Note: the PDK is modified. The flow below ran on IHP SG13G2 with a modified .lib file, in which the cells' delays, pin capacitances and power were randomly rescaled. The results are therefore not those of the original IHP SG13G2. The other PDK files (.lef, .gds, wire RC) are unchanged.

[src/rtl/mic_b_bus_mux.sv]
// Registered B-bus source selector: valid/ready select in, one-hot enable plus captured word out.
// Optional MBR/MBRU byte sources are enabled by defining MIC_MBR_EXT_EN.
//
// state    | meaning
// IDLE     | nothing driven, ready for a selection
// DRIVE    | b_bus/b_en valid for exactly one cycle, still accepting
// WAIT_MDR | MDR selected while a memory read is filling it; stalled
module mic_b_bus_mux #(
  parameter int WIDTH    = 32,
  parameter int NUM_SRC  = 8,
  parameter int MDR_IDX  = 7,
  parameter int WAIT_MAX = 15,
`ifdef MIC_MBR_EXT_EN
  localparam int NSEL    = NUM_SRC + 2,
`else
  localparam int NSEL    = NUM_SRC,
`endif
  localparam int SEL_W   = (NSEL > 1) ? $clog2(NSEL) : 1
) (
  input  logic                     clk,
  input  logic                     rst_n,
  input  logic                     sel_valid,
  output logic                     sel_ready,
  input  logic [SEL_W-1:0]         sel,
  input  logic [NUM_SRC*WIDTH-1:0] src_data,
  input  logic                     mdr_busy,
  input  logic [7:0]               mbr_byte,
  output logic                     b_valid,
  output logic [NSEL-1:0]          b_en,
  output logic [WIDTH-1:0]         b_bus,
  output logic                     err_sel,
  output logic                     err_timeout
);

  localparam int CNT_W = $clog2(WAIT_MAX + 1);

  localparam logic [1:0] ST_IDLE     = 2'd0;
  localparam logic [1:0] ST_DRIVE    = 2'd1;
  localparam logic [1:0] ST_WAIT_MDR = 2'd2;

  logic [1:0]       state_q, state_d;
  logic [CNT_W-1:0] cnt_q, cnt_d;
  logic             b_valid_q, b_valid_d;
  logic [NSEL-1:0]  b_en_q, b_en_d;
  logic [WIDTH-1:0] b_bus_q, b_bus_d;
  logic             err_sel_q, err_sel_d;
  logic             err_timeout_q, err_timeout_d;

  logic             accept;
  logic             sel_illegal;
  logic             sel_is_mdr;
  logic [WIDTH-1:0] sel_word;
  logic [WIDTH-1:0] mdr_word;

  assign sel_ready   = (state_q != ST_WAIT_MDR);
  assign accept      = sel_valid && sel_ready;
  assign sel_illegal = ({1'b0, sel} >= (SEL_W+1)'(NSEL));
  assign sel_is_mdr  = (sel == SEL_W'(MDR_IDX));
  assign mdr_word    = src_data[MDR_IDX*WIDTH +: WIDTH];

  always_comb begin
    sel_word = '0;
    for (int i = 0; i < NUM_SRC; i++) begin
      if (sel == SEL_W'(i)) sel_word = src_data[i*WIDTH +: WIDTH];
    end
`ifdef MIC_MBR_EXT_EN
    if (sel == SEL_W'(NUM_SRC))     sel_word = {{(WIDTH-8){mbr_byte[7]}}, mbr_byte};
    if (sel == SEL_W'(NUM_SRC + 1)) sel_word = {{(WIDTH-8){1'b0}}, mbr_byte};
`endif
  end

`ifndef MIC_MBR_EXT_EN
  logic unused_mbr;
  assign unused_mbr = ^mbr_byte;
`endif

  always_comb begin
    state_d       = state_q;
    cnt_d         = cnt_q;
    b_valid_d     = 1'b0;
    b_en_d        = '0;
    b_bus_d       = b_bus_q;
    err_sel_d     = 1'b0;
    err_timeout_d = 1'b0;
    case (state_q)
      ST_WAIT_MDR: begin
        if (!mdr_busy) begin
          state_d   = ST_DRIVE;
          cnt_d     = '0;
          b_valid_d = 1'b1;
          b_en_d    = NSEL'(1) << MDR_IDX;
          b_bus_d   = mdr_word;
        end else if (cnt_q == CNT_W'(WAIT_MAX)) begin
          state_d       = ST_IDLE;
          cnt_d         = '0;
          err_timeout_d = 1'b1;
        end else begin
          cnt_d = cnt_q + 1'b1;
        end
      end
      default: begin
        // IDLE and DRIVE behave alike: a drive never outlives its one cycle
        state_d = ST_IDLE;
        if (accept) begin
          if (sel_illegal) begin
            err_sel_d = 1'b1;
          end else if (sel_is_mdr && mdr_busy) begin
            state_d = ST_WAIT_MDR;
            cnt_d   = CNT_W'(1);
          end else begin
            state_d   = ST_DRIVE;
            b_valid_d = 1'b1;
            b_en_d    = NSEL'(1) << sel;
            b_bus_d   = sel_word;
          end
        end
      end
    endcase
  end

  always_ff @(posedge clk or negedge rst_n) begin
    if (!rst_n) begin
      state_q       <= ST_IDLE;
      cnt_q         <= '0;
      b_valid_q     <= 1'b0;
      b_en_q        <= '0;
      b_bus_q       <= '0;
      err_sel_q     <= 1'b0;
      err_timeout_q <= 1'b0;
    end else begin
      state_q       <= state_d;
      cnt_q         <= cnt_d;
      b_valid_q     <= b_valid_d;
      b_en_q        <= b_en_d;
      b_bus_q       <= b_bus_d;
      err_sel_q     <= err_sel_d;
      err_timeout_q <= err_timeout_d;
    end
  end

  assign b_valid     = b_valid_q;
  assign b_en        = b_en_q;
  assign b_bus       = b_bus_q;
  assign err_sel     = err_sel_q;
  assign err_timeout = err_timeout_q;

endmodule

[config.mk]
export PLATFORM = ihp-sg13g2
export DESIGN_NAME = mic_b_bus_mux
export DESIGN_NICKNAME = d
export VERILOG_FILES = /design/src/rtl/mic_b_bus_mux.sv
export SDC_FILE = /design/constraint.sdc
export NUM_CORES = 1
export LEC_CHECK = 0
export CELL_PAD_IN_SITES_DETAIL_PLACEMENT = 0
export CELL_PAD_IN_SITES_GLOBAL_PLACEMENT = 2
export CORE_ASPECT_RATIO = 1.2
export CORE_MARGIN = 20
export CORE_UTILIZATION = 25
export CTS_CLUSTER_SIZE = 7
export DETAILED_ROUTE_END_ITERATION = 12
export DONT_BUFFER_PORTS = 1
export HOLD_SLACK_MARGIN = 0.05
export LIB_FILES = /design/modified/sg13g2_stdcell_typ_1p20V_25C.lib
export PLACE_DENSITY_LB_ADDON = 0.2
export SLEW_MARGIN = 15
export SYNTH_ARGS = -nofsm -noshare
export SYNTH_HDL_FRONTEND = slang
export SYNTH_SLANG_ARGS = --single-unit
export TNS_END_PERCENT = 20
[constraint.sdc]
create_clock -name clk -period 3.54 [get_ports clk]
set_input_delay 0.708 -clock clk [delete_from_list [all_inputs] [get_ports clk]]
set_output_delay 0.708 -clock clk [all_outputs]
set_load 0.02 [all_outputs]
[ihp-sg13g2_excerpts/config.mk]
# Excerpt of ihp-sg13g2/config.mk
# A value set with ?= is a default, which the design's own settings replace.
export DONT_USE_CELLS += \
sg13g2_lgcp_1 \
sg13g2_sighold \
sg13g2_slgcp_1 \
sg13g2_dfrbp_2
export MIN_ROUTING_LAYER    ?= Metal2
export MAX_ROUTING_LAYER    ?= Metal5
[ihp-sg13g2_excerpts/tech.lef]
# Excerpt of ihp-sg13g2/lef/sg13g2_tech.lef
LAYER Metal2
  TYPE ROUTING ;
  DIRECTION VERTICAL ;
  PITCH 0.48 ;
  WIDTH 0.20 ;
END Metal2
LAYER Metal3
  TYPE ROUTING ;
  DIRECTION HORIZONTAL ;
  PITCH 0.42 ;
  WIDTH 0.20 ;
END Metal3
LAYER Metal4
  TYPE ROUTING ;
  DIRECTION VERTICAL ;
  PITCH 0.48 ;
  WIDTH 0.20 ;
END Metal4
LAYER Metal5
  TYPE ROUTING ;
  DIRECTION HORIZONTAL ;
  PITCH 0.42 ;
  WIDTH 0.20 ;
END Metal5
# Excerpt of ihp-sg13g2/lef/sg13g2_stdcell.lef
SITE CoreSite
  CLASS CORE ;
  SIZE 0.48 BY 3.78 ;
END CoreSite
[ihp-sg13g2_excerpts/setRC.tcl]
# Excerpt of ihp-sg13g2/setRC.tcl
# kohm/um and pF/um, for estimates until the routed wires are extracted.
set_layer_rc -layer Metal2 -resistance 2.53519E-03 -capacitance 1.69121E-04
set_layer_rc -layer Metal3 -resistance 1.54329E-03 -capacitance 1.82832E-04
set_layer_rc -layer Metal4 -resistance 6.31424E-04 -capacitance 1.66454E-04
set_layer_rc -layer Metal5 -resistance 6.84051E-04 -capacitance 8.57431E-05
set_wire_rc -signal -resistance 2.07259E-03 -capacitance 1.73072E-04
set_wire_rc -clock -resistance 2.48603E-03 -capacitance 1.44812E-04
[ihp-sg13g2_excerpts/modified/cells.lib]
/* modified .lib (not the original values) */
/* An excerpt, not the whole library; the values are the modified ones that the flow read. It holds,
   for a selection of cell families, the type with the most total area after synthesis of the first
   run. Some cells of the worst setup path after layout of the first run are included. Some of that
   path's arcs have their delay table, with only the index points near the path's slews and loads.
   Where several tables fit an arc's edges, the slowest sets its delay; tables that set no delay on
   this path are left out. Further tables are examples, with their first few index points only.
   Everything else is left out. */
/* /design/modified/sg13g2_stdcell_typ_1p20V_25C.lib (modified) */
library (sg13g2_stdcell_typ_1p20V_25C) {
  delay_model : table_lookup;
  capacitive_load_unit (1,pf);
  leakage_power_unit : "1pW";
  time_unit : "1ns";
  voltage_unit : "1V";
  nom_voltage : 1.2;
  power_lut_template (POWER_7x7ds1) {
    variable_1 : input_transition_time;
    variable_2 : total_output_net_capacitance;
  }
  lu_table_template (TIMING_DELAY_7x7ds1) {
    variable_1 : input_net_transition;
    variable_2 : total_output_net_capacitance;
  }
  power_lut_template (passive_POWER_7x1ds1) {
    variable_1 : input_transition_time;
  }
  cell (sg13g2_a21o_2) {
    area : 14.5152;
    pin (X) {
      direction : "output";
      function : "((A1*A2)+B1)";
      timing () {
        related_pin : "B1";
        timing_sense : positive_unate;
        timing_type : combinational;
        when : "(A1 * !A2)";
        cell_fall (TIMING_DELAY_7x7ds1) {
          index_1 ("0.0186, 0.0966");
          index_2 ("0.0468, 0.078");
          values ( \
            "0.185267, 0.221291", \
            "0.218415, 0.254663" \
          );
        }
      }
    }
    pin (A1) {
      direction : "input";
      capacitance : 0.00347848;
      rise_capacitance : 0.00343757;
      fall_capacitance : 0.0035194;
    }
    pin (A2) {
      direction : "input";
      capacitance : 0.00347086;
      rise_capacitance : 0.00350334;
      fall_capacitance : 0.00343837;
    }
    pin (B1) {
      direction : "input";
      capacitance : 0.00329824;
      rise_capacitance : 0.00335432;
      fall_capacitance : 0.00324215;
    }
  }
  cell (sg13g2_a22oi_1) {
    area : 10.8486;
    cell_leakage_power : 68.0439;
    pin (Y) {
      direction : "output";
      function : "!((A1*A2)+(B1*B2))";
      internal_power () {
        related_pin : "B2";
        rise_power (POWER_7x7ds1) {
          index_1 ("0.0186, 0.0966, 0.174");
          index_2 ("0.001, 0.0234, 0.039");
          values ( \
            "0.00323952, 0.00354542, 0.00353065", \
            "0.002908, 0.00326234, 0.00333798", \
            "0.00297361, 0.00323804, 0.00322736" \
          );
        }
      }
    }
    pin (A1) {
      direction : "input";
      capacitance : 0.00372433;
      rise_capacitance : 0.00369668;
      fall_capacitance : 0.00375198;
    }
    pin (A2) {
      direction : "input";
      capacitance : 0.00371483;
      rise_capacitance : 0.00377647;
      fall_capacitance : 0.0036532;
    }
    pin (B1) {
      direction : "input";
      capacitance : 0.00364544;
      rise_capacitance : 0.00381006;
      fall_capacitance : 0.00348084;
    }
    pin (B2) {
      direction : "input";
      capacitance : 0.00361847;
      rise_capacitance : 0.00369455;
      fall_capacitance : 0.0035424;
    }
  }
  cell (sg13g2_and2_1) {
    area : 9.072;
    cell_leakage_power : 67.4289;
    pin (X) {
      direction : "output";
      function : "(A*B)";
    }
    pin (A) {
      direction : "input";
      capacitance : 0.00274596;
      rise_capacitance : 0.00274792;
      fall_capacitance : 0.002744;
    }
    pin (B) {
      direction : "input";
      capacitance : 0.00273901;
      rise_capacitance : 0.00279666;
      fall_capacitance : 0.00268136;
    }
  }
  cell (sg13g2_and3_2) {
    area : 12.7008;
    pin (X) {
      direction : "output";
      function : "(A*B*C)";
      timing () {
        related_pin : "C";
        timing_sense : positive_unate;
        timing_type : combinational;
        cell_fall (TIMING_DELAY_7x7ds1) {
          index_1 ("0.0186, 0.0966");
          index_2 ("0.001, 0.0468");
          values ( \
            "0.0811491, 0.147508", \
            "0.121635, 0.188724" \
          );
        }
      }
    }
    pin (A) {
      direction : "input";
      capacitance : 0.00275882;
      rise_capacitance : 0.00275479;
      fall_capacitance : 0.00276285;
    }
    pin (B) {
      direction : "input";
      capacitance : 0.00272588;
      rise_capacitance : 0.0027765;
      fall_capacitance : 0.00267526;
    }
    pin (C) {
      direction : "input";
      capacitance : 0.00273007;
      rise_capacitance : 0.00279284;
      fall_capacitance : 0.0026673;
    }
  }
  cell (sg13g2_buf_1) {
    area : 7.2576;
    pin (X) {
      direction : "output";
      function : "A";
      timing () {
        related_pin : "A";
        timing_sense : positive_unate;
        timing_type : combinational;
        cell_rise (TIMING_DELAY_7x7ds1) {
          index_1 ("0.0186, 0.0966, 0.174, 0.3294, 0.6408");
          index_2 ("0.0234, 0.039, 0.0648");
          values ( \
            "0.12454, 0.171602, 0.249285", \
            "0.161166, 0.208305, 0.285865", \
            "0.184441, 0.23149, 0.309181", \
            "0.21892, 0.265881, 0.343221", \
            "0.268929, 0.315486, 0.392728" \
          );
        }
      }
    }
    pin (A) {
      direction : "input";
      capacitance : 0.00264817;
      rise_capacitance : 0.00268249;
      fall_capacitance : 0.00261384;
    }
  }
  cell (sg13g2_buf_2) {
    area : 9.072;
    cell_leakage_power : 128.897;
    pin (X) {
      direction : "output";
      function : "A";
    }
    pin (A) {
      direction : "input";
      capacitance : 0.00306453;
      rise_capacitance : 0.00311571;
      fall_capacitance : 0.00301336;
    }
  }
  cell (sg13g2_dfrbpq_1) {
    area : 48.9888;
    cell_leakage_power : 239.943;
    pin (Q) {
      direction : "output";
      function : "IQ";
      timing () {
        related_pin : "CLK";
        timing_sense : non_unate;
        timing_type : rising_edge;
        cell_rise (TIMING_DELAY_7x7ds1) {
          index_1 ("0.0186, 0.0966, 0.174");
          index_2 ("0.001, 0.0234");
          values ( \
            "0.121923, 0.172814", \
            "0.151229, 0.202568", \
            "0.171251, 0.222495" \
          );
        }
      }
    }
    pin (CLK) {
      direction : "input";
      capacitance : 0.00293586;
      rise_capacitance : 0.00314751;
      fall_capacitance : 0.00268893;
      internal_power () {
        rise_power (passive_POWER_7x1ds1) {
          index_1 ("0.0186, 0.0966, 0.174");
          values ( \
            "0.0114887, 0.0110869, 0.0111144" \
          );
        }
      }
    }
    pin (D) {
      direction : "input";
      capacitance : 0.0015048;
      rise_capacitance : 0.0014941;
      fall_capacitance : 0.0015155;
    }
    pin (RESET_B) {
      direction : "input";
      capacitance : 0.00539186;
      rise_capacitance : 0.00540239;
      fall_capacitance : 0.00538308;
    }
    ff (IQ,IQN) {
      clear : "RESET_B'";
      clocked_on : "CLK";
      next_state : "D";
    }
  }
  cell (sg13g2_inv_1) {
    area : 5.4432;
    cell_leakage_power : 35.9118;
    pin (Y) {
      direction : "output";
      function : "!(A)";
    }
    pin (A) {
      direction : "input";
      capacitance : 0.00263805;
      rise_capacitance : 0.00268566;
      fall_capacitance : 0.00259045;
    }
  }
  cell (sg13g2_inv_16) {
    area : 34.4736;
    pin (Y) {
      direction : "output";
      function : "!(A)";
      timing () {
        related_pin : "A";
        timing_sense : negative_unate;
        timing_type : combinational;
        cell_rise (TIMING_DELAY_7x7ds1) {
          index_1 ("0.0966, 0.174");
          index_2 ("0.001, 0.3744");
          values ( \
            "0.0397242, 0.155368", \
            "0.0480128, 0.195267" \
          );
        }
      }
    }
    pin (A) {
      direction : "input";
      capacitance : 0.0400574;
      rise_capacitance : 0.0407693;
      fall_capacitance : 0.0393453;
    }
  }
  cell (sg13g2_mux2_1) {
    area : 18.144;
    cell_leakage_power : 169.974;
    pin (X) {
      direction : "output";
      function : "(!S*A0)+(S*A1)";
      timing () {
        related_pin : "S";
        timing_sense : negative_unate;
        timing_type : combinational;
        when : "(A0 * !A1)";
        cell_fall (TIMING_DELAY_7x7ds1) {
          index_1 ("0.174, 0.3294, 0.6408");
          index_2 ("0.001, 0.0234, 0.039");
          values ( \
            "0.170074, 0.228055, 0.260085", \
            "0.196928, 0.254991, 0.286934", \
            "0.236207, 0.294291, 0.326317" \
          );
        }
      }
      internal_power () {
        related_pin : "S";
        rise_power (POWER_7x7ds1) {
          index_1 ("0.0186, 0.0966");
          index_2 ("0.001, 0.0234, 0.039");
          values ( \
            "0.0119813, 0.0124837, 0.01252", \
            "0.0118608, 0.0123377, 0.0124148" \
          );
        }
      }
    }
    pin (A0) {
      direction : "input";
      capacitance : 0.00247469;
      rise_capacitance : 0.00251248;
      fall_capacitance : 0.00243689;
    }
    pin (A1) {
      direction : "input";
      capacitance : 0.0025673;
      rise_capacitance : 0.00260494;
      fall_capacitance : 0.00252966;
    }
    pin (S) {
      direction : "input";
      capacitance : 0.00449478;
      rise_capacitance : 0.00453597;
      fall_capacitance : 0.00445359;
    }
  }
  cell (sg13g2_nand3_1) {
    area : 9.072;
    cell_leakage_power : 43.5924;
    pin (Y) {
      direction : "output";
      function : "!(A*B*C)";
      timing () {
        related_pin : "A";
        timing_sense : negative_unate;
        timing_type : combinational;
        cell_rise (TIMING_DELAY_7x7ds1) {
          index_1 ("0.0186, 0.0966");
          index_2 ("0.001, 0.0234");
          values ( \
            "0.0228006, 0.0795546", \
            "0.0438718, 0.117808" \
          );
        }
      }
    }
    pin (A) {
      direction : "input";
      capacitance : 0.002563;
      rise_capacitance : 0.00259501;
      fall_capacitance : 0.00253098;
    }
    pin (B) {
      direction : "input";
      capacitance : 0.00267845;
      rise_capacitance : 0.00277227;
      fall_capacitance : 0.00258462;
    }
    pin (C) {
      direction : "input";
      capacitance : 0.00265146;
      rise_capacitance : 0.00275922;
      fall_capacitance : 0.0025437;
    }
  }
  cell (sg13g2_nor2b_1) {
    area : 9.072;
    cell_leakage_power : 48.1955;
    pin (Y) {
      direction : "output";
      function : "!(A+!B_N)";
      timing () {
        related_pin : "A";
        timing_sense : negative_unate;
        timing_type : combinational;
        cell_rise (TIMING_DELAY_7x7ds1) {
          index_1 ("0.0186, 0.0966, 0.174");
          index_2 ("0.001, 0.0234, 0.039");
          values ( \
            "0.0328495, 0.156322, 0.240178", \
            "0.0541763, 0.189125, 0.273088", \
            "0.0656732, 0.220226, 0.305513" \
          );
        }
      }
    }
    pin (A) {
      direction : "input";
      capacitance : 0.00362512;
      rise_capacitance : 0.00371675;
      fall_capacitance : 0.00353348;
    }
    pin (B_N) {
      direction : "input";
      capacitance : 0.00280975;
      rise_capacitance : 0.0028472;
      fall_capacitance : 0.00277232;
    }
  }
  cell (sg13g2_o21ai_1) {
    area : 9.072;
    cell_leakage_power : 77.2504;
    pin (Y) {
      direction : "output";
      function : "!((A1+A2)*B1)";
      timing () {
        related_pin : "A1";
        timing_sense : negative_unate;
        timing_type : combinational;
        cell_rise (TIMING_DELAY_7x7ds1) {
          index_1 ("0.0186, 0.0966");
          index_2 ("0.001, 0.0234, 0.039");
          values ( \
            "0.0648363, 0.216918, 0.321054", \
            "0.0924879, 0.248351, 0.352762" \
          );
        }
      }
    }
    pin (A1) {
      direction : "input";
      capacitance : 0.00357384;
      rise_capacitance : 0.00367203;
      fall_capacitance : 0.00347566;
    }
    pin (A2) {
      direction : "input";
      capacitance : 0.00354104;
      rise_capacitance : 0.00373919;
      fall_capacitance : 0.00334288;
    }
    pin (B1) {
      direction : "input";
      capacitance : 0.00340221;
      rise_capacitance : 0.0034976;
      fall_capacitance : 0.00330682;
    }
  }
  cell (sg13g2_or2_1) {
    area : 9.072;
    cell_leakage_power : 45.958;
    pin (X) {
      direction : "output";
      function : "(A+B)";
      timing () {
        related_pin : "A";
        timing_sense : positive_unate;
        timing_type : combinational;
        cell_rise (TIMING_DELAY_7x7ds1) {
          index_1 ("0.0186, 0.0966");
          index_2 ("0.001, 0.0234");
          values ( \
            "0.0721494, 0.156596", \
            "0.119719, 0.204836" \
          );
        }
      }
    }
    pin (A) {
      direction : "input";
      capacitance : 0.00333281;
      rise_capacitance : 0.00332006;
      fall_capacitance : 0.00334556;
    }
    pin (B) {
      direction : "input";
      capacitance : 0.00310111;
      rise_capacitance : 0.0031711;
      fall_capacitance : 0.00303111;
    }
  }
  cell (sg13g2_tielo) {
    area : 7.2576;
    cell_leakage_power : 38.1797;
    pin (L_LO) {
      direction : "output";
      function : "0";
    }
  }
  cell (sg13g2_xor2_1) {
    area : 14.5152;
    cell_leakage_power : 136.765;
    pin (X) {
      direction : "output";
      function : "(A^B)";
      timing () {
        related_pin : "A";
        timing_sense : non_unate;
        timing_type : combinational;
        cell_rise (TIMING_DELAY_7x7ds1) {
          index_1 ("0.0186, 0.0966, 0.174");
          index_2 ("0.001, 0.0234");
          values ( \
            "0.0452192, 0.146814", \
            "0.0672515, 0.172301", \
            "0.0807345, 0.193755" \
          );
        }
      }
    }
    pin (A) {
      direction : "input";
      capacitance : 0.00545801;
      rise_capacitance : 0.00552297;
      fall_capacitance : 0.00539304;
    }
    pin (B) {
      direction : "input";
      capacitance : 0.00487883;
      rise_capacitance : 0.00495593;
      fall_capacitance : 0.00480173;
    }
  }
}
Results with the modified .lib:
# After elaboration in Yosys (flattened, before gate mapping)
# Index checks and enable logic that the tools add are counted.
word_totals:
  in_bits: 271
  reg_bits: 48
classes:
  n_addsub: 1
  mux: 33
  n_eq_ne: 13
  shifts: 1
  reduce_logical: 7
op_table:
  columns: ["operator", "n"]
  rows:
  - ["32-bit two-way mux", 12]
  - ["8-bit two-way mux", 4]
  - ["4-bit two-way mux", 5]
  - ["3-bit equality test, second input constant", 4]
  - ["2-bit two-way mux", 5]
  - ["1-bit by 3-bit left shift with 8-bit output, first input constant", 1]
  - ["1-bit two-way mux", 7]
  - ["3-bit by 2-bit equality test with 1-bit output, second input constant", 2]
  - ["4-bit by 1-bit adder with 4-bit output, second input constant", 1]
  - ["4-bit equality test, second input constant", 1]
  - ["2-bit inequality test, second input constant", 2]
  - ["2-bit nonzero test", 2]
  - ["3-bit by 1-bit equality test with 1-bit output, second input constant", 1]
  - ["3-bit logical NOT", 1]
  - ["3-bit inequality test, second input constant", 1]
  - ["3-bit AND reduction", 1]
  - ["2-bit equality test, second input constant", 1]
  - ["1-bit logical AND", 2]
  - ["2-bit by 1-bit inequality test with 1-bit output, second input constant", 1]
  - ["2-bit AND reduction", 1]

# Longest topological paths before layout
# Gate-level depths: netlist of the first run.
depth:
  word_depth: 12
  depth_mapped: 10
  depth_no_buf: 7

# Worst setup path before layout of the first run
# No wires, ideal clock.
synth_timing:
  path_type: "input-to-reg"
  start: "in sel[1]"
  end: "reg b_bus_q[14] (netlist: b_bus[14])"
  t_arrival_ns: 1.622
  setup_ns: 0.093
  required_time_ns: 3.447
  path_slack_ns: 1.826
  cell_stages: 10
  path_cell_list: "buf_8 -> and2_2 -> buf_8 -> and3_2 -> a21o_2 -> buf_8 -> inv_16 -> buf_16 -> mux2_1 -> a21o_1"
synth_via:
  elab_chain_len: 12
synth_lines:
  columns: ["element", "line", "text"]
  rows:
  - ["start, declared", "24", "input logic [SEL_W-1:0] sel,"]
  - ["3-bit logical NOT", "64", "if (sel == SEL_W'(i)) sel_word = src_data[i*WIDTH +: WIDTH];"]
  - ["32-bit two-way mux (8 in a row)", "64", null]
  - ["32-bit two-way mux", "107", "end else if (sel_is_mdr && mdr_busy) begin"]
  - ["32-bit two-way mux", "104", "if (accept) begin"]
  - ["32-bit two-way mux", "85", "case (state_q)"]
  - ["end signal, assigned", "135", "b_bus_q <= b_bus_d;"]
  - ["end, declared", "45", "logic [WIDTH-1:0] b_bus_q, b_bus_d;"]
# Parallel ways exist; a longest one is shown, timed or not. The select of a mux whose other input is x is not followed.
# A chain may end at the register's enable or synchronous reset.

# Final worst setup path of the first run
layout_timing:
  start: "in sel[1]"
  end: "reg b_bus_q[2] (netlist: b_bus[2])"
# Same word-level chain as after synthesis.

# The excerpt's cells in the synthesized netlist of the first run
synth_cells_by_type:
  columns: ["cell", "n", "area_um2"]
  rows:
  - ["dfrbpq_1", 48, 2351.5]
  - ["mux2_1", 57, 1034.2]
  - ["a22oi_1", 40, 433.9]
  - ["nand3_1", 38, 344.7]
  - ["and2_1", 29, 263.1]
  - ["o21ai_1", 28, 254.0]
  - ["buf_2", 26, 235.9]
  - ["nor2b_1", 15, 136.1]
  - ["or2_1", 8, 72.6]
  - ["buf_1", 7, 50.8]
  - ["inv_1", 7, 38.1]
  - ["inv_16", 1, 34.5]
  - ["a21o_2", 1, 14.5]
  - ["xor2_1", 1, 14.5]
  - ["and3_2", 1, 12.7]
  - ["tielo", 1, 7.3]
  - ["other types (21)", 177, 2164.6]
  - ["total", 485, 7462.9]

# Worst setup path after layout of the first run, arc by arc
# Loads are pin plus wire capacitance. Wire resistance can move a delay away from a plain table lookup.
layout_path_start:
  path_type: "input-to-reg"
  input_arrival_ns: 0.7080
layout_path_arcs:
  columns: ["cell", "arc", "edge_in_out", "wire_delay_in_ns", "input_transition_ns", "fanout", "load_pF", "cell_delay_ns", "out_arrival_ns"]
  rows:
  - ["and2_2", "B -> X", "fall -> fall", 0.0098, 0.0196, 6, 0.0333, 0.1190, 0.8369]
  - ["and3_2", "C -> X", "fall -> fall", 0.0005, 0.0647, 3, 0.0186, 0.1307, 0.9680]
  - ["a21o_2", "B1 -> X", "fall -> fall", 0.0002, 0.0442, 6, 0.0631, 0.2145, 1.1827]
  - ["inv_16", "A -> Y", "fall -> rise", 0.0008, 0.1117, 8, 0.0822, 0.0670, 1.2505]
  - ["buf_1", "A -> X", "rise -> rise", 0.0030, 0.0524, 6, 0.0383, 0.1852, 1.4387]
  - ["buf_1", "A -> X", "rise -> rise", 0.0003, 0.1742, 8, 0.0557, 0.2808, 1.7199]
  - ["mux2_1", "S -> X", "rise -> fall", 0.0008, 0.2498, 1, 0.0041, 0.1911, 1.9118]
  - ["a21o_1", "B1 -> X", "fall -> fall", 0.0000, 0.0341, 1, 0.0047, 0.1030, 2.0148]
layout_path_end:
  t_arrival_ns: 2.0148
  required_time_ns: 3.6580
  path_slack_ns: 1.6432

Results with the modified .lib:
==> results of run 1 <==
synthesized netlist by cell type (all sizes together):
master,instances,share of area
a21oi,26,0.032
buf,49,0.084
and3,11,0.019
a21o,25,0.043
xor2,1,0.0019
and2,30,0.037
a221oi,14,0.027
mux4,7,0.036
nor3,6,0.0083
nand4,5,0.0073
or3,3,0.0051
nor2,18,0.018
nand2b,15,0.018
nand3,38,0.046
mux2,57,0.14
nor4,1,0.0015
a22oi,40,0.058
nor2b,16,0.020
nand2,27,0.026
or2,8,0.0097
nand3b,2,0.0034
inv,9,0.011
o21ai,28,0.034
tielo,1,0.00097
dfrbpq,48,0.32
kinds of logic after synthesis:
family,Yosys count,synth area share
AND/OR/NAND/NOR,180,0.219
AO/OA/AOI/OAI,133,0.194
multiplexers,64,0.174
buffers and inverters,58,0.0946
flip-flops,48,0.315
XOR/XNOR,1,0.00194
other,1,0.000972
critical path: cells and delay by family:
| family | cells | cell delay (ps) |
|---|---|---|
| and+or+nand+nor | 2 | 250 |
| AOI/OAI and AO/OA | 2 | 310 |
| buffers and inverters | 3 | 540 |
| muxes | 1 | 190 |
through the flow:
stage / setup WS, ps / area [µm²]
3_5_place_dp: 1380 / 7030
3_3_place_gp: 1390 / 7030
5_1_grt: 1530 / 7240
2_1_floorplan: 1830 / 7460
4_1_cts: 1600 / 7240
6_report: 1640 / 7240
metal layers:
metal   wire length, µm  vias up  track usage
Metal2            14500     1837        0.192
Metal1                -     1784            -
Metal3            12800       69        0.132
Metal5                0        -            0
Metal4              413        0     0.000497
area by class of cell:
cell class              count  area share
clock buffers               9      0.0293
inverters                   9      0.0110
multi-input cells         378       0.608
flip-flops and latches     48       0.325
tie cells                   1     0.00100
repair buffers             26      0.0261
how the worst max path moves through the flow:
stage	startpoint	end	slack (ps)	depth (start not counted)
after floorplan	sel[1]	b_bus[14]	1830	10
after global placement	sel[2]	b_bus[19]	1390	8
after detailed placement	sel[1]	b_bus[2]	1380	8
after CTS	sel[1]	b_bus[16]	1600	8
after global routing	sel[1]	b_bus[26]	1530	8
final	sel[1]	b_bus[2]	1640	8
power by group:
| group | internal (mW) | switching [mW] |
|---|---|---|
| Sequential | 0.848 | 0.0732 |
| Clock | 0.200 | 0.157 |
| Combinational | 0.128 | 0.103 |
registers in the layout, indices dropped and copies added (netlist names):
name         count
cnt_q            4
b_en             8
b_bus           32
b_valid          1
state_q          2
err_timeout      1
==> flow_summary.toml, run 1 <==
[outcome]
status = "finished, final reports clean"

[hold_path]
hold_class = "register to register"
whs_endpoint = "cnt_q[3]"
whs_path_depth = 2
hp-start = "cnt_q[3]"

[drt]
vias = 3690
vias_per_cell = 7.83
firstDrtPassIters = 4
drt-initial-drc-count = 205
postRouteWirelength_um = 27700
antenna_left = 0
drc = 0
post_drt_wl_per_cell_um = 58.8

[clocking]
clk_path_buf_depth = 2
cts_resized = 0
clk_latency_ps = 210
numCtsBuffers = 9
clk_pin_slew_ps = 30
postCtsSetupBuffers = 0
clock-root-buffer = "buf_8"
holdBufCountCts = 0
cts_tree = "built"
htreeDepth = 3
numClockSinks = 48

[power]
power.density_nw_per_um2 = 208
irDropWorstVdd_v = 0.00104
power_mw = 1.51
power.leakage_nw = 907

[timing]
skew_ps = 3.94
period_needed_ps = 1900
slew_headroom = 0.818
tightest_slew_ps = 456
drv_slew = 0
hold_viol_final = 0
hold-worst-slack_ps = 250
tns_ps = 0
drv_fanout = 0
fmax_ghz = 0.527
rsz0062_at_grt = "no"
period_share = 0.536
setup_violations = 0

[layout]
antenna_cells = 0
final_cell_mix = "mux2_1 (57), dfrbpq_1 (48), a22oi_1 (40)"
drive_gt1_frac = 0.0361
syn_to_final_growth_pct = -3.01
fin_util = 0.248
final.fill_count = 2070
seq_area_um2 = 2350
num-nets-final = 744
final_common_cell = "mux2_1"
finalNonFillerCells = 471
multiInputGateArea_um2 = 4400

[setup_path]
critPathLaunchType = "input pin"
required_ps = 3660
cp_slowest_cell = "buf_1"
worstReg2RegEnd = "b_bus[2]"
r2r_cells = 9
critical_path.cell_chain = "and2_2, and3_2, a21o_2, inv_16, buf_1, buf_1, mux2_1, a21o_1"
r2r_setup_slack_ps = 1870
cp_max_fo = 53
crit_path_frequent_cell = "buf_1"
worst_ep_arrival_time_ps = 2010
crit_type = "input pin to register"
r2r_start = "state_q[1]"
slowest_delay_ps = 280
cp-end-kind = "register"

[die]
dieArea_um2 = 45300
fp.dieH_um = 229
taps = 0
ios = 315
start_util = 0.256
coreArea_um2 = 29200
rows = 49
die_x_um = 198

[synthesis]
synth.cell_area_um2 = 7460
synth_cell_types = 37
yosysWarnings = 1
synth_area_per_cell_um2 = 15.4
yosys_register_bits = 48
syn-num-nets = 756
syn_inst = 485
ys_seq_area_frac = 0.315

[global_route]
grt_max_degree = 78
grt_pass1_wl_um = 37300
grt_pass1_vias = 3965
antenna_found_initial = 0
gr-total-overflow = 0
gr-usage-all-layers = 0.0794

[placement]
gp_congestion = 0.633
place.detailed.hpwl_um = 22600
placed_cells = 462
port_buffers = 0

[job]
max-cap-violations = 0
Power figures use the tool's default switching activity.
==> run 2: changes to the inputs <==
clock period = 2 ns   (was 3.54 ns; I/O delays follow)
Results with the modified .lib:
==> flow_summary.toml, run 2 (synthesis gave the netlist of run 1 again) <==
[outcome]
status = "finished, final reports clean"

[placement]
dpl_cell_area_um2 = 7140
gp_congestion = 0.633
port_buffers = 0
placed_cells = 471
place.detailed.hpwl_um = 22800

[setup_path]
critPathLaunchType = "register"
slowest_delay_ps = 250
worst-path-buf-inv = 3
path_delay_family = "buffers and inverters"
worst_ep_arrival_time_ps = 1620
cp-end-kind = "register"
cp_max_fo = 8
cp_slowest_cell = "a21o_2"
required_ps = 2110
critical_path.cell_chain = "nor2b_1, inv_1, nand2_1, a21o_2, inv_16, buf_1, mux2_1, a21o_1"
crit_type = "register to register"

[drt]
postRouteWirelength_um = 28100
wl_metal4_um = 744
drt-initial-drc-count = 195
firstDrtPassIters = 4
wl_metal2_um = 14500
drc = 0
wl_metal3_um = 12800
post_drt_wl_per_cell_um = 58.5
vias = 3665
antenna_left = 0
vias_per_cell = 7.64

[timing]
hold_viol_final = 0
hold-worst-slack_ps = 240
period_share = 0.751
skew_ps = 5.84
fmax_ghz = 0.666
drv_fanout = 0
tightest_slew_ps = 444
slew_headroom = 0.823
tns_ps = 0
period_needed_ps = 1500
drv_slew = 0
rsz0062_at_grt = "no"
setup_violations = 0

[clocking]
htreeDepth = 3
postCtsSetupBuffers = 0
clk_path_buf_depth = 2
cts_tree = "built"
clk_pin_slew_ps = 40
clock-root-buffer = "buf_8"
numClockSinks = 48
cts_resized = 0
numCtsBuffers = 9
holdBufCountCts = 0
clk_latency_ps = 210

[layout]
syn_to_final_growth_pct = -1.51
final.fill_count = 2055
postLayoutCellArea_um2 = 7350
largest_reg_flops = 32
antenna_cells = 0
drive_gt1_frac = 0.0500
num-nets-final = 753
finalNonFillerCells = 480
final_cell_mix = "mux2_1 (57), dfrbpq_1 (48), a22oi_1 (40)"
final_common_cell = "mux2_1"

[die]
start_util = 0.256
die_x_um = 198
ios = 315
dieArea_um2 = 45300
rows = 49
coreArea_um2 = 29200
fp.dieH_um = 229
taps = 0

[power]
power.leakage_nw = 905
power.density_nw_per_um2 = 365
power_mw = 2.68
irDropWorstVdd_v = 0.00465

[job]
max-cap-violations = 0

[global_route]
antenna_found_initial = 0
gr-total-overflow = 0
grt_pass1_vias = 3987
grt_max_degree = 78
gr-usage-all-layers = 0.0805
grt_pass1_wl_um = 37900

[hold_path]
hold_class = "input pin to register"
run 2: changes by cell type in the layout (fill, tap and decap cells not counted):
cell   change
buf_1      +2
buf_2      +4
buf_4      +1
buf_8      +2
run 2: report_power, final:
| group | switching (mW) | internal [mW] |
|---|---|---|
| registers | 0.128 | 1.50 |
| logic | 0.183 | 0.235 |
| clock network | 0.281 | 0.354 |
| total | 0.592 | 2.09 |
run 2: worst reg2reg max path, stage delays in order (launching register included):
cell and delay, ps:
dfrbpq_1 130, nor2b_1 70, inv_1 150, nand2_1 200, a21o_2 260, inv_16 60, buf_1 240, mux2_1 200
a21o_1 100
run 2: per-stage QoR:
stage	setup slack [ps]	utilization
global placement	354	0.245
global route	383	0.252
finish	498	0.252
detailed placement	356	0.245
CTS	485	0.252
floorplan	594	-
run 2: routing by layer:
metal   share of wire  GRT usage  vias up
Metal1              -          -     1802
Metal2           0.52      0.193     1786
Metal3           0.46      0.134       77
Metal4          0.027    0.00209        0
Metal5              0          0        -
run 2: area by class of cell:
type | instances | area [µm²] | area share
multi-input cells | 378 | 4400 | 0.598
flip-flops and latches | 48 | 2350 | 0.320
repair buffers | 35 | 301 | 0.0410
clock buffers | 9 | 212 | 0.0289
inverters | 9 | 79.8 | 0.0109
tie cells | 1 | 7.26 | 0.000987
run 2: final timing paths:
check                      slack [ps]  cells past startpoint  startpoint         to
min in group asynchronous         280                      0       rst_n  b_bus[19]
max reg2reg                       500                      8  state_q[1]   b_bus[8]
max in group asynchronous        1680                      0       rst_n  b_bus[30]
min reg2reg                       250                      2    cnt_q[3]   cnt_q[3]
min                               240                      1    mdr_busy    b_en[7]
max                               500                      8  state_q[1]   b_bus[8]
==> run 3: changes to the inputs <==
ABC_AREA = 1   (was unset)
clock period = 1.38 ns   (was 2 ns; I/O delays follow)
Results with the modified .lib:
==> flow_summary.toml, run 3 <==
[outcome]
status = "finished, final reports clean"

[setup_path]
r2r_start = "state_q[1]"
cp_slowest_cell = "buf_1"
path_delay_family = "simple AND/OR/NAND/NOR gates"
critPathLaunchType = "register"
critPathLaunch = "state_q[1]"
required_ps = 1490
cp_max_fo = 8
cp-end-kind = "register"
crit_type = "register to register"
worst-path-buf-inv = 1
worst_ep_arrival_time_ps = 1240
slowest_delay_ps = 210
critical_path.cell_chain = "nor2b_2, nand2_1, nand2_2, nand2_2, buf_1, a21oi_1, a21oi_1"

[timing]
setup_violations = 0
period_needed_ps = 1140
hold_viol_final = 0
slew_headroom = 0.864
period_share = 0.824
fmax_ghz = 0.879
tns_ps = 0
skew_ps = 3.66
layout_setup_ws_ps = 243
rsz0062_at_grt = "no"
drv_fanout = 0
tightest_slew_ps = 342
drv_slew = 0

[synthesis]
synth.area.top_cells = "dfrbpq_1 (27%), nand4_1 (17%), nand2_1 (14%), nand3_1 (6.8%), nor2_1 (5.7%)"
yosys.area.top_type = "dfrbpq_1"
ys_seq_area_frac = 0.270
syn_inst = 725
yosysMostFrequentCell = "nand2_1"
synth_area_per_cell_um2 = 12.0
yosys_register_bits = 48
syn-num-nets = 996
yosysWarnings = 1
synth_common_cells = "nand2_1 (173), nand4_1 (133), nor2_1 (69)"
yosysTopAreaCellShare = 0.270
synth.cell_area_um2 = 8710
yosys_most_used_dff = "dfrbpq_1"
synth_cell_types = 26

[placement]
place.detailed.hpwl_um = 28000
dp_slack_ps = 56.4
dpl_cell_area_um2 = 8500
port_buffers = 0
gp_congestion = 0.612

[layout]
postLayoutCellArea_um2 = 8720
largest_reg_flops = 32
syn_to_final_growth_pct = 0.0625
final_cell_mix = "nand2_1 (173), nand4_1 (133), nor2_1 (69)"
num-nets-final = 1001
drive_gt1_frac = 0.136
antenna_cells = 0
final_common_cell = "nand2_1"

[die]
coreArea_um2 = 34000
ios = 315
die_x_um = 210
rows = 53
fp.dieH_um = 244
taps = 0
start_util = 0.256
dieArea_um2 = 51400

[hold_path]
hold_class = "input pin to register"
hp-start = "sel[1]"

[drt]
firstDrtPassIters = 6
drc = 0
postRouteWirelength_um = 33300
vias = 5060
post_drt_wl_per_cell_um = 45.7
vias_per_cell = 6.95
drt-initial-drc-count = 273
antenna_left = 0

[clocking]
numClockSinks = 48
cts_resized = 0
clk_path_buf_depth = 2
postCtsSetupBuffers = 0
clk_latency_ps = 200
numCtsBuffers = 9
clk_pin_slew_ps = 40
cts_tree = "built"
holdBufCountCts = 0
htreeDepth = 3
clock-root-buffer = "buf_8"

[global_route]
grt_pass1_wl_um = 45400
gr-total-overflow = 0
antenna_found_initial = 0
grt_pass1_vias = 5283
grt_max_degree = 101
gr-usage-all-layers = 0.0835

[power]
irDropWorstVdd_v = 0.0253
power.density_nw_per_um2 = 446
power.leakage_nw = 1040
power_mw = 3.89

[job]
max-cap-violations = 0
## run 3: cell types whose count changed after synthesis, sizes merged, moves of 18 or more
cell   before  now
nor2b      16   34
mux2       57    0
buf        49   80
a22oi      40    1
and2       30    0
a21oi      26   66
nand2      27  176
nand4       5  133
nand3      38   65
a21o       25    0
o21ai      28    4
nor2       18   98
## run 3: area by class of cell
cell class	instances	area [µm²]
timing repair buffer	74	777
fill	2484	25300
tie	1	7.26
clock buffer	9	212
sequential	48	2350
inverter	13	116
multi-input combinational	583	5250
## run 3: report_power, final
group          switching, mW  internal (mW)  total, mW
Combinational          0.386          0.255      0.641
Clock                  0.371          0.512      0.884
Sequential             0.195           2.17       2.36
## run 3: metal layers
| layer | track usage | wire [µm] |
|---|---|---|
| Metal5 | 0 | 0 |
| Metal4 | 0 | 1080 |
| Metal3 | 0.142 | 15900 |
| Metal2 | 0.199 | 16300 |
## run 3: final timing paths
path / end / slack [ps] / depth (start not counted)
max reg2reg: b_bus[30] / 240 / 7
min in group asynchronous: b_bus[7] / 160 / 0
min: b_en[5] / 150 / 1
max in group asynchronous: b_en[4] / 1180 / 0
min reg2reg: err_timeout / 250 / 2
max: b_bus[30] / 240 / 7
## run 3: per-stage QoR
stage | hold slack, ps | instances | utilization
CTS | 153 | 728 | 0.256
detailed placement | 240 | 719 | 0.250
finish | 149 | 728 | 0.256
floorplan | 224 | 725 | -
global route | 149 | 728 | 0.256
global placement | 236 | 719 | 0.250
## run 3: kinds of logic after synthesis
| kind of cell | Yosys count | share of synthesized area |
|---|---|---|
| other | 1 | 0.000833 |
| buffers and inverters | 93 | 0.126 |
| AO/OA/AOI/OAI | 71 | 0.0841 |
| flip-flops | 48 | 0.270 |
| AND/OR/NAND/NOR | 512 | 0.519 |
## run 3: worst register-to-register path: stages, from the launching register on
cell      delay (ps)
dfrbpq_1         130
nor2b_2          160
nand2_1          100
nand2_2           50
nand2_2          200
buf_1            220
a21oi_1          110
a21oi_1           70
